[src/rtl/pin_lock_pkg.sv]
// Shared types and default timing for the PIN entry sequencer.
package pin_lock_pkg;

  typedef enum logic [1:0] {
    ST_ENTRY   = 2'd0,
    ST_OPEN    = 2'd1,
    ST_ERROR   = 2'd2,
    ST_LOCKOUT = 2'd3
  } fsm_e;

  localparam int unsigned PIN_LEN = 4;
  localparam int unsigned IDX_W   = 2;
  localparam int unsigned CNT_W   = 3;

  localparam int unsigned DEF_UNLOCK_CYCLES  = 8;
  localparam int unsigned DEF_ERROR_CYCLES   = 4;
  localparam int unsigned DEF_LOCKOUT_CYCLES = 16;
  localparam int unsigned DEF_MAX_TRIES      = 3;
  localparam int unsigned DEF_TIMER_W        = 8;

endpackage

[src/rtl/pin_entry_sequencer_if.sv]
// Keypad-side strobes in, digit index and status out.
interface pin_entry_sequencer_if;
  import pin_lock_pkg::*;

  logic             enter;
  logic             correct_digit;
  logic             clear;
  logic [IDX_W-1:0] state;
  logic             unlocked;
  logic             error;
  logic             locked_out;
  logic [CNT_W-1:0] tries_left;

  modport master (
    output enter, correct_digit, clear,
    input  state, unlocked, error, locked_out, tries_left
  );

  modport slave (
    input  enter, correct_digit, clear,
    output state, unlocked, error, locked_out, tries_left
  );
endinterface

[src/rtl/pin_entry_sequencer_phase_timer.sv]
// Loadable down-counter shared by the OPEN, ERROR and LOCKOUT phases.
module phase_timer #(
  parameter int unsigned WIDTH = 8
) (
  input  logic             clk,
  input  logic             rst,
  input  logic             load,
  input  logic [WIDTH-1:0] load_val,
  output logic             zero
);

  logic [WIDTH-1:0] cnt_q, cnt_d;

  always_comb begin
    cnt_d = cnt_q;
    if (load) begin
      cnt_d = load_val;
    end else if (cnt_q != '0) begin
      cnt_d = cnt_q - WIDTH'(1);
    end
  end

  always_ff @(posedge clk or posedge rst) begin
    if (rst) cnt_q <= '0;
    else     cnt_q <= cnt_d;
  end

  assign zero = (cnt_q == '0);

endmodule

[src/rtl/pin_entry_sequencer.sv]
// Digit-index sequencer: collects four digit verdicts, then runs unlock/error/lockout phases.
module pin_entry_sequencer
  import pin_lock_pkg::*;
#(
  parameter int unsigned UNLOCK_CYCLES  = DEF_UNLOCK_CYCLES,
  parameter int unsigned ERROR_CYCLES   = DEF_ERROR_CYCLES,
  parameter int unsigned LOCKOUT_CYCLES = DEF_LOCKOUT_CYCLES,
  parameter int unsigned MAX_TRIES      = DEF_MAX_TRIES,
  parameter int unsigned TIMER_W        = DEF_TIMER_W
) (
  input  logic                  clk,
  input  logic                  rst,
  pin_entry_sequencer_if.slave  bus
);

  localparam logic [IDX_W-1:0] LAST_IDX = IDX_W'(PIN_LEN - 1);
  localparam logic [CNT_W-1:0] MAX_T    = CNT_W'(MAX_TRIES);

  fsm_e             fsm_q, fsm_d;
  logic [IDX_W-1:0] state_q, state_d;
  logic             match_q, match_d;
  logic [CNT_W-1:0] fail_q, fail_d;
  logic             unlocked_q, unlocked_d;
  logic             error_q, error_d;
  logic             locked_out_q, locked_out_d;
  logic [CNT_W-1:0] tries_q, tries_d;

  logic               tmr_load;
  logic [TIMER_W-1:0] tmr_val;
  logic               tmr_zero;

  phase_timer #(.WIDTH(TIMER_W)) u_timer (
    .clk      (clk),
    .rst      (rst),
    .load     (tmr_load),
    .load_val (tmr_val),
    .zero     (tmr_zero)
  );

  always_comb begin
    fsm_d    = fsm_q;
    state_d  = state_q;
    match_d  = match_q;
    fail_d   = fail_q;
    tmr_load = 1'b0;
    tmr_val  = '0;

    case (fsm_q)
      ST_ENTRY: begin
        if (bus.clear) begin
          state_d = '0;
          match_d = 1'b1;
        end else if (bus.enter) begin
          // Index advances regardless of the digit so a wrong one is never revealed early.
          if (state_q == LAST_IDX) begin
            state_d  = '0;
            match_d  = 1'b1;
            tmr_load = 1'b1;
            if (match_q && bus.correct_digit) begin
              fsm_d   = ST_OPEN;
              tmr_val = TIMER_W'(UNLOCK_CYCLES - 1);
              fail_d  = '0;
            end else if (fail_q + CNT_W'(1) == MAX_T) begin
              fsm_d   = ST_LOCKOUT;
              tmr_val = TIMER_W'(LOCKOUT_CYCLES - 1);
            end else begin
              fsm_d   = ST_ERROR;
              tmr_val = TIMER_W'(ERROR_CYCLES - 1);
              fail_d  = fail_q + CNT_W'(1);
            end
          end else begin
            state_d = state_q + IDX_W'(1);
            match_d = match_q & bus.correct_digit;
          end
        end
      end
      ST_OPEN, ST_ERROR: begin
        state_d = '0;
        if (tmr_zero) fsm_d = ST_ENTRY;
      end
      ST_LOCKOUT: begin
        state_d = '0;
        if (tmr_zero) begin
          fsm_d  = ST_ENTRY;
          fail_d = '0;
        end
      end
      default: fsm_d = ST_ENTRY;
    endcase

    // Phase outputs are registered from the next state so they rise with the final enter edge.
    unlocked_d   = (fsm_d == ST_OPEN);
    error_d      = (fsm_d == ST_ERROR);
    locked_out_d = (fsm_d == ST_LOCKOUT);
    tries_d      = MAX_T - fail_d;
  end

  always_ff @(posedge clk or posedge rst) begin
    if (rst) begin
      fsm_q        <= ST_ENTRY;
      state_q      <= '0;
      match_q      <= 1'b1;
      fail_q       <= '0;
      unlocked_q   <= 1'b0;
      error_q      <= 1'b0;
      locked_out_q <= 1'b0;
      tries_q      <= MAX_T;
    end else begin
      fsm_q        <= fsm_d;
      state_q      <= state_d;
      match_q      <= match_d;
      fail_q       <= fail_d;
      unlocked_q   <= unlocked_d;
      error_q      <= error_d;
      locked_out_q <= locked_out_d;
      tries_q      <= tries_d;
    end
  end

  assign bus.state      = state_q;
  assign bus.unlocked   = unlocked_q;
  assign bus.error      = error_q;
  assign bus.locked_out = locked_out_q;
  assign bus.tries_left = tries_q;

endmodule
[src/flat_wrapper.sv]
// flat-port wrapper written by rule: the top's interface ports become plain ports
module pin_entry_sequencer_flat import pin_lock_pkg::*;
#(
  parameter int unsigned UNLOCK_CYCLES  = DEF_UNLOCK_CYCLES,
  parameter int unsigned ERROR_CYCLES   = DEF_ERROR_CYCLES,
  parameter int unsigned LOCKOUT_CYCLES = DEF_LOCKOUT_CYCLES,
  parameter int unsigned MAX_TRIES      = DEF_MAX_TRIES,
  parameter int unsigned TIMER_W        = DEF_TIMER_W
)
  (clk, rst, bus_enter, bus_correct_digit, bus_clear, bus_state, bus_unlocked, bus_error, bus_locked_out, bus_tries_left);
  pin_entry_sequencer_if bus_i ();
  input  logic clk;
  input  logic rst;
  input wire logic [$bits(bus_i.enter)-1:0] bus_enter;
  input wire logic [$bits(bus_i.correct_digit)-1:0] bus_correct_digit;
  input wire logic [$bits(bus_i.clear)-1:0] bus_clear;
  output wire logic [$bits(bus_i.state)-1:0] bus_state;
  output wire logic [$bits(bus_i.unlocked)-1:0] bus_unlocked;
  output wire logic [$bits(bus_i.error)-1:0] bus_error;
  output wire logic [$bits(bus_i.locked_out)-1:0] bus_locked_out;
  output wire logic [$bits(bus_i.tries_left)-1:0] bus_tries_left;
  assign bus_i.enter = bus_enter;
  assign bus_i.correct_digit = bus_correct_digit;
  assign bus_i.clear = bus_clear;
  assign bus_state = bus_i.state;
  assign bus_unlocked = bus_i.unlocked;
  assign bus_error = bus_i.error;
  assign bus_locked_out = bus_i.locked_out;
  assign bus_tries_left = bus_i.tries_left;
  pin_entry_sequencer #(.UNLOCK_CYCLES(UNLOCK_CYCLES), .ERROR_CYCLES(ERROR_CYCLES), .LOCKOUT_CYCLES(LOCKOUT_CYCLES), .MAX_TRIES(MAX_TRIES), .TIMER_W(TIMER_W)) u_core (.clk(clk), .rst(rst), .bus(bus_i));
endmodule
[config.mk]
export PLATFORM = asap7
export DESIGN_NAME = pin_entry_sequencer_flat
export DESIGN_NICKNAME = d
export VERILOG_FILES = /design/src/rtl/pin_lock_pkg.sv /design/src/rtl/pin_entry_sequencer_if.sv /design/src/rtl/pin_entry_sequencer_phase_timer.sv /design/src/rtl/pin_entry_sequencer.sv /design/src/flat_wrapper.sv
export SDC_FILE = /design/constraint.sdc
export NUM_CORES = 1
export LEC_CHECK = 0
export BUFFER_PORTS_ARGS = -buffer_cell BUFx4_ASAP7_75t_R
export CAP_MARGIN = 10
export CORE_MARGIN = 3
export CORE_UTILIZATION = 55
export CORNER = BC
export DETAILED_ROUTE_END_ITERATION = 8
export HOLD_SLACK_MARGIN = 6.0
export PLACE_DENSITY_LB_ADDON = 0.3
export SYNTH_ARGS = -nofsm -noshare
export SYNTH_HDL_FRONTEND = slang
export SYNTH_HIERARCHICAL = 1
export SYNTH_MINIMUM_KEEP_SIZE = 0
export SYNTH_SLANG_ARGS = --single-unit
[constraint.sdc]
# times in ps, capacitances in fF
create_clock -name clk -period 380 [get_ports clk]
set_input_delay 19 -clock clk [delete_from_list [all_inputs] [get_ports clk]]
set_output_delay 19 -clock clk [all_outputs]
set_load 0.5 [all_outputs]
==> results of run 1 <==
-- area by class of cell --
cell class	count	area, um2
timing repair buffer	15	1.44
tap	40	1.17
inverter	20	0.889
sequential	21	7.96
fill	156	9.00
multi-input combinational	77	8.62
clock buffer	4	0.452
tie	25	1.09
-- cell usage in the layout, fill, tap and decap left out, types with 2 or more instances in the layout --
master       count
AO21x1           3
TIEHIx1         21
NAND2x1          4
AO22x1           5
XNOR2x2          4
AND3x1           5
BUFx2            6
INVx1           19
OR3x1            7
DFFASRHQNx1     21
TIELOx1          4
BUFx4           12
AOI21x1          5
OA211x2          3
AND4x1           3
OR5x1            2
OAI21x1          2
NOR2x1           4
AND5x1           2
AND2x2          10
OR2x2            5
AOI22x1          2
-- through the flow --
| stage | std cells | hold WS [ps] | instance area, um2 |
|---|---|---|---|
| 6_report | 202 | 11.2 | 21.6 |
| 5_1_grt | 202 | 10.4 | 21.6 |
| 4_1_cts | 200 | 6.24 | 21.5 |
| 3_5_place_dp | 195 | 35.0 | 21.0 |
| 3_3_place_gp | 195 | 34.7 | 21.0 |
| 2_1_floorplan | 148 | 16.3 | 19.1 |
-- cell families after synthesis --
family / after synthesis
AND/OR/NAND/NOR: 45
AO/OA/AOI/OAI: 28
buffers and inverters: 25
flip-flops: 21
XOR/XNOR: 4
other: 3
-- registers in the layout, summed over array words and instances, names as in the netlist --
name,cells
u_core/bus.tries_left,2
u_core/bus.locked_out,1
u_core/bus.unlocked,1
u_core/u_timer/cnt_q,8
u_core/bus.error,1
u_core/fsm_q,2
u_core/fail_q,3
u_core/match_q,1
u_core/bus.state,2
-- how the worst max path moves through the flow --
stage	from	to	slack, ps	cells after the start
floorplan	u_core/fsm_q[0]$_DFF_PP0_	u_core/u_timer/cnt_q[3]$_DFFE_PP0P_	190	7
global placement	u_core/fsm_q[0]$_DFF_PP0_	u_core/u_timer/cnt_q[6]$_DFFE_PP0P_	167	6
detailed placement	u_core/fsm_q[0]$_DFF_PP0_	u_core/u_timer/cnt_q[6]$_DFFE_PP0P_	164	6
CTS	u_core/fsm_q[0]$_DFF_PP0_	u_core/u_timer/cnt_q[6]$_DFFE_PP0P_	158	6
global route	u_core/fsm_q[0]$_DFF_PP0_	u_core/u_timer/cnt_q[6]$_DFFE_PP0P_	153	6
finish	u_core/fsm_q[0]$_DFF_PP0_	u_core/u_timer/cnt_q[6]$_DFFE_PP0P_	157	6
-- critical path, stage by stage, from the launching register on --
cell         delay, ps
DFFASRHQNx1         62
NAND2x2             20
OR5x1               37
INVx2               28
INVx1               15
AND5x1              30
AO221x2             17
-- per-layer routing --
| layer | up-vias | global-route usage [%] | share of wire (%) |
|---|---|---|---|
| M5 | 0 | 1.11 | 2.8 |
| M4 | 11 | 1.45 | 12 |
| M1 | 477 | - | - |
| M3 | 72 | 5.55 | 49 |
| M7 | - | 0 | 0 |
| M6 | 0 | 0 | 0 |
| M2 | 686 | 6.27 | 36 |
-- repair_timing --
| item | in CTS | in global routing |
|---|---|---|
| hold buffers | 1 | 2 |
| endpoints found under the setup margin | 0 | 0 |
| hold endpoints to repair | 18 | 10 |
-- power groups by stage --
stage	registers, mW	clock network, mW	logic [mW]
finish	0.159	0.0552	0.159
global route	0.162	0.0588	0.168
CTS	0.159	0.0554	0.160
detailed placement	0.161	0	0.159
global placement	0.160	0	0.156
floorplan	0.157	0	0.135
==> flow_metrics.tcl, run 1 <==
set metrics [dict create \
    synth_seq_cells 21 \
    port_buffers 12 \
    sw_frac_of_total_pct 36.3 \
    synth_compound_area_share_pct 20.6 \
    yosysTopAreaCellShare_pct 44.0 \
    detail-route-antenna-nets 0 \
    rrSetupSlack_ps 157 \
    final_core_util_pct 70.6 \
    clk_pin_slew_worst_paths_ps 26 \
    seqPwrFrac_pct 42.5 \
    synth_comb_area_leader "simple AND/OR/NAND/NOR gates" \
    antenna_cells 0 \
    htreeDepth 1 \
    max-cap-violations 0 \
    worstHoldStart "bus_correct_digit" \
    wirelength_um 319 \
    setup.worst_path.start_class "register" \
    tns_ps 0 \
    grt_pass1_vias 1131 \
    grt_max_degree 17 \
    ctsRootBufferMaster "BUFx2" \
    critPathArrivalTime_ps 247 \
    p_comb_share_pct 42.7 \
    post_synth_xor_area_fraction_pct 3.54 \
    synthArstFlopShare_pct 100 \
    fin_crit_ps 223 \
    postCtsSetupRepairBufs 0 \
    reg2reg_depth 6 \
    grt.overflow.total 0 \
    wl_m3_um 156 \
    gp_congestion 0.504 \
    drtIter0Drc 22 \
    net-switching-power_uw 136 \
    grt_pass1_wl_um 529 \
    worstReg2RegEnd "u_core/u_timer/cnt_q[6]$_DFFE_PP0P_" \
    clkSinkCount 21 \
    slew_viol_final 0 \
    cp.required_ps 404 \
    cts_buffers 3 \
    pwr-share-clk_pct 14.8 \
    die_area_um2 138 \
    start_util_pct 59.1 \
    post-place-ws_ps 164 \
    fmaxAchievable_mhz 4490 \
    insertion_delay_ps 36 \
    syn_area_um2 18.1 \
    num_rows 20 \
    slew_headroom_pct 72.7 \
    ys_types 34 \
    syn_area_per_cell_um2 0.144 \
    cts_tree "built" \
    drc 0 \
    first_pass_iters 2 \
    dieHeight_um 11.7 \
    cts_buffer_depth 2 \
    syn_inst 126 \
    yosys.area_share.simple_pct 23.4 \
    p_leak_nw 10.4 \
    status "complete, no violations" \
    worstSetupEndpointType "register" \
    min_path_cells 3 \
    yosysMostFrequentCell "DFFASRHQNx1" \
    core_um2 30.6 \
    setup_viol 0 \
    wl_m2_um 115 \
    wl_m4_um 39 \
    synth_common_cells "DFFASRHQNx1, INVx1, AND2x2" \
    rsz0062_at_grt "no" \
    hpwl_um 248 \
    p_per_area_nw_per_um2 17300 \
    worstSetupPathType "register to register" \
    area_growth_pct 19.4 \
    track_usage_pct 2.94 \
    r2r_start "u_core/fsm_q[0]$_DFF_PP0_" \
    path_max_fanout 16 \
    num-nets-final 168 \
    finalHoldViolations 0 \
    vdd_drop_max_v 0.00960 \
    synth_ff_type "DFFASRHQNx1" \
    via_count 1246 \
    drive_above_1_share_pct 29.6 \
    power_uw 374 \
    yosys.area_share.adder_pct 0 \
    whs_endpoint "u_core/fsm_q[0]$_DFF_PP0_" \
    ys_seq_area_share_pct 44.0 \
    fin_crit_sh_pct 58.7 \
    yosysTopAreaCell "DFFASRHQNx1" \
    p_int_uw 238 \
    die_x_um 11.7 \
    layout_setup_ws_ps 157 \
    cts_resized 0 \
    min-delay-path-class "input port to register" \
    synth_area_leaders "DFFASRHQNx1, AND2x2, INVx1, AO22x1, XNOR2x2" \
    num_io_pins 13 \
    wire_per_inst_um 1.58 \
    tightest_slew_ps 87.3 \
    ys_warn_count 34 \
    finClkSkew_ps 3.49 \
    viasPerCell 6.17 \
]
(Power assumes the default switching activity.)
==> run 2, diff against run 1 <==
- CORE_UTILIZATION: 55 -> 53
- clock period: 380 -> 200 ps (I/O delays scaled with it)
==> flow_metrics.tcl, run 2 (synthesized netlist as in run 1, its figures left out) <==
set metrics [dict create \
    final_cell_mix "DFFASRHQNx1, TIEHIx1, INVx1" \
    ctsRootBufferMaster "BUFx2" \
    placed_area_um2 21.7 \
    slew_viol_final 0 \
    cp.required_ps 224 \
    status "complete, no violations" \
    vdd_drop_max_v 0.0166 \
    num-nets-final 179 \
    via_count 1283 \
    port_buffers 12 \
    cts_resized 0 \
    num_io_pins 13 \
    wirelength_um 331 \
    track_usage_pct 2.99 \
    crit_chain "NAND2x2, OR5x1, INVx2, INVx1, AND5x1, AO221x2" \
    worstSetupPathType "register to register" \
    max-cap-violations 0 \
    cts_tree "built" \
    cts_buffers 3 \
    grt_pass1_vias 1190 \
    power_uw 717 \
    layout_setup_ws_ps 20.9 \
    antenna_cells 0 \
    gp_congestion 0.528 \
    postCtsSetupRepairBufs 0 \
    post-place-ws_ps 24.3 \
    instances_no_fill 213 \
    slew_headroom_pct 71.5 \
    fin_crit_sh_pct 89.5 \
    drc 0 \
    viasPerCell 6.02 \
    grt_pass1_wl_um 543 \
    rsz0062_at_grt "no" \
    critPathArrivalTime_ps 204 \
    tightest_slew_ps 91.3 \
    core_um2 31.2 \
    drtIter0Drc 35 \
    cts_buffer_depth 2 \
    clkSinkCount 21 \
    dieHeight_um 11.8 \
    clk_pin_slew_worst_paths_ps 26 \
    min-delay-path-class "input port to asynchronous set/reset pin" \
    final_area_um2 22.4 \
    postCtsHoldBufs 5 \
    area_growth_pct 23.7 \
    start_util_pct 58.0 \
    detail-route-antenna-nets 0 \
    worst_hold_slack_ps 8.33 \
    worstSetupEndpointType "register" \
    grt_max_degree 14 \
    critical_path.slowest_cell "DFFASRHQNx1" \
    crit_path_max_incr_delay_ps 52 \
    fin_crit_ps 179 \
    setup.worst_path.start_class "register" \
    htreeDepth 1 \
    drive_above_1_share_pct 34.1 \
    die_x_um 11.8 \
    top_regs "u_core/u_timer/cnt_q (8), u_core/fail_q (3)" \
    cp_num_buf_inv 2 \
    final_core_util_pct 71.8 \
    grt.overflow.total 0 \
    wire_per_inst_um 1.55 \
    p_per_area_nw_per_um2 32000 \
    largest_register_ffs 8 \
    setup_viol 0 \
    regMostFlops "u_core/u_timer/cnt_q" \
    finClkSkew_ps 2.82 \
    fmaxAchievable_mhz 5580 \
    cp_top_family "simple AND/OR/NAND/NOR gates" \
    finalHoldViolations 0 \
    num_rows 20 \
    path_max_fanout 13 \
    first_pass_iters 3 \
    hpwl_um 276 \
    p_leak_nw 11.1 \
    die_area_um2 140 \
    insertion_delay_ps 35 \
    tns_ps 0 \
    dp.cells 204 \
]
[run 2: cell count changes in the layout (fill, tap and decap cells not counted)]
cell	delta
BUFx12	-1
BUFx3	+9
BUFx2	+3
[run 2: worst register-to-register path, delay by kind of cell (launching register included)]
family / cells / stage delay [ps]
and+or+nand+nor: 3 / 69
DFF: 1 / 52
buffers and inverters: 2 / 31
AOI/OAI and AO/OA: 1 / 17
[run 2: path summary, 6_finish.rpt]
check | slack (ps) | endpoint | start | cells after the start
min in group clk | 9 | u_core/bus.state[0]$_DFFE_PP0P_ | bus_clear | 4
setup reg to reg | 21 | u_core/u_timer/cnt_q[6]$_DFFE_PP0P_ | u_core/fsm_q[0]$_DFF_PP0_ | 6
hold reg to reg | 57 | u_core/fail_q[1]$_DFF_PP0_ | u_core/fail_q[1]$_DFF_PP0_ | 2
max in group asynchronous | 148 | u_core/bus.tries_left[0]$_DFF_PP1_ | rst | 3
hold / removal | 8 | u_core/fail_q[2]$_DFF_PP0_ | rst | 3
setup / recovery | 21 | u_core/u_timer/cnt_q[6]$_DFFE_PP0P_ | u_core/fsm_q[0]$_DFF_PP0_ | 6
[run 2: layout make-up]
type | count | area (um2)
Fill cell | 158 | 8.81
Tap cell | 40 | 1.17
Multi-Input combinational cell | 77 | 8.62
Timing Repair Buffer | 26 | 2.38
Tie cell | 25 | 1.09
Inverter | 20 | 0.889
Clock buffer | 4 | 0.292
Sequential cell | 21 | 7.96
[run 2: where the power goes]
| part | leakage [nW] | internal (mW) | switching [mW] |
|---|---|---|---|
| Combinational | 8.56 | 0.194 | 0.167 |
| Sequential | 2.40 | 0.230 | 0.0519 |
| Clock | 0.174 | 0.0268 | 0.0479 |
[run 2: routing by layer]
metal	wire [um]	GRT usage, %	vias to the layer above
M6	0	0	0
M7	0	0	-
M4	33	1.73	10
M2	107	5.47	715
M3	180	6.51	59
M5	9	0.791	0
M1	-	-	499
==> run 3, diff against run 2 <==
==> constraint.sdc (replaced) <==
# times in ps, capacitances in fF
create_clock -name clk -period 200 [get_ports clk]
set_input_delay 40 -clock clk [delete_from_list [all_inputs] [get_ports clk]]
set_output_delay 40 -clock clk [all_outputs]
set_load 0.5 [all_outputs]
==> flow_metrics.tcl, run 3 (synthesized netlist as in run 1, its figures left out) <==
set metrics [dict create \
    cp_top_family "flip-flops" \
    track_usage_pct 2.88 \
    multi_input_area_um2 8.62 \
    ctsRootBufferMaster "BUFx2" \
    num_io_pins 13 \
    port_buffers 12 \
    clkSinkCount 21 \
    regMostFlops "u_core/u_timer/cnt_q" \
    grt_pass1_vias 1179 \
    cp_num_buf_inv 2 \
    drive_above_1_share_pct 32.5 \
    critical_path.slowest_cell "DFFASRHQNx1" \
    worstSetupPathType "register to register" \
    wirelength_um 331 \
    cts_buffer_depth 2 \
    wl_m3_um 175 \
    status "complete, no violations" \
    max-cap-violations 0 \
    critPathArrivalTime_ps 219 \
    htreeDepth 1 \
    final_cell_mix "DFFASRHQNx1, TIEHIx1, INVx1" \
    top_regs "u_core/u_timer/cnt_q (8), u_core/fail_q (3)" \
    post-place-ws_ps 17.1 \
    postCtsHoldBufs 0 \
    area_growth_pct 22.1 \
    cts_tree "built" \
    detail-route-antenna-nets 0 \
    fin_crit_sh_pct 93.3 \
    worstSetupEndpointType "register" \
    layout_setup_ws_ps 13.4 \
    cp.required_ps 232 \
    reg2reg_depth 6 \
    rrSetupSlack_ps 13 \
    grt_max_degree 14 \
    fin_crit_ps 187 \
    clk_pin_slew_worst_paths_ps 28 \
    cts_resized 0 \
    drtIter0Drc 18 \
    hpwl_um 277 \
    start_util_pct 58.0 \
    tightest_slew_ps 90.7 \
    path_max_fanout 11 \
    gp_congestion 0.542 \
    viasPerCell 6.12 \
    postCtsSetupRepairBufs 0 \
    setup_viol 0 \
    core_um2 31.2 \
    instances_no_fill 209 \
    num_rows 20 \
    p_per_area_nw_per_um2 31900 \
    vdd_drop_max_v 0.0174 \
    cts_buffers 3 \
    die_x_um 11.8 \
    slew_headroom_pct 71.7 \
    worstReg2RegEnd "u_core/u_timer/cnt_q[2]$_DFFE_PP0P_" \
    crit_chain "NAND2x2, OR5x1, INVx2, BUFx3, AOI21x1, AO22x1" \
    rsz0062_at_grt "no" \
    via_count 1279 \
    fmaxAchievable_mhz 5360 \
    p_leak_nw 11.1 \
    finalHoldViolations 0 \
    insertion_delay_ps 35 \
    antenna_cells 0 \
    dieHeight_um 11.8 \
    fillers 167 \
    wl_m2_um 108 \
    wire_per_inst_um 1.58 \
    setup.worst_path.start_class "register" \
    die_area_um2 140 \
    tns_ps 0 \
    seq_area_um2 7.96 \
    r2r_start "u_core/fsm_q[1]$_DFF_PP0_" \
    finClkSkew_ps 4.10 \
    first_pass_iters 2 \
    slew_viol_final 0 \
    wl_m4_um 38 \
    crit_path_max_incr_delay_ps 61 \
    largest_register_ffs 8 \
    num-nets-final 175 \
    dp.cells 205 \
    grt.overflow.total 0 \
    grt_pass1_wl_um 533 \
    min-delay-path-class "input port to asynchronous set/reset pin" \
    drc 0 \
]
[run 3: through the flow]
stage          instance area, um2  hold WS (ps)  total power, mW  utilization [%]
5_1_grt                      22.1          16.5            0.729             70.9
3_3_place_gp                 21.8          54.8            0.629             70.0
4_1_cts                      22.1          17.1            0.709             70.9
2_1_floorplan                19.1          37.3            0.554                -
6_report                     22.1          16.1            0.706             70.9
3_5_place_dp                 21.8          55.1            0.638             70.0
[run 3: layout make-up]
| cell class | instances | area share [%] |
|---|---|---|
| multi-input combinational | 77 | 39.0 |
| sequential | 21 | 36.0 |
| timing repair buffer | 22 | 9.49 |
| tap | 40 | 5.27 |
| tie | 25 | 4.94 |
| inverter | 20 | 4.02 |
| clock buffer | 4 | 1.32 |
[run 3: how the worst max path moves through the flow]
stage	from	slack, ps	cells past startpoint	to
6_report	u_core/fsm_q[1]$_DFF_PP0_	13	6	u_core/u_timer/cnt_q[2]$_DFFE_PP0P_
5_1_grt	u_core/fsm_q[1]$_DFF_PP0_	7	6	u_core/u_timer/cnt_q[0]$_DFFE_PP0P_
4_1_cts	u_core/fsm_q[1]$_DFF_PP0_	14	6	u_core/u_timer/cnt_q[0]$_DFFE_PP0P_
3_3_place_gp	u_core/fsm_q[1]$_DFF_PP0_	19	6	u_core/u_timer/cnt_q[0]$_DFFE_PP0P_
3_5_place_dp	u_core/fsm_q[1]$_DFF_PP0_	17	6	u_core/u_timer/cnt_q[1]$_DFFE_PP0P_
2_1_floorplan	u_core/fsm_q[0]$_DFF_PP0_	10	7	u_core/u_timer/cnt_q[3]$_DFFE_PP0P_
[run 3: report_power, final]
part	switching [mW]	internal (mW)	total (mW)
registers	0.0529	0.230	0.283
clock network	0.0479	0.0269	0.0748
logic	0.159	0.189	0.348
total	0.260	0.446	0.706
[run 3: per-layer routing]
layer	GRT usage [%]	up-vias	part of all wire, %
M7	0	-	0
M6	0	0	0
M5	0.703	0	2.4
M4	1.62	10	11
M3	6.42	72	53
M2	5.19	706	33
M1	-	491	-
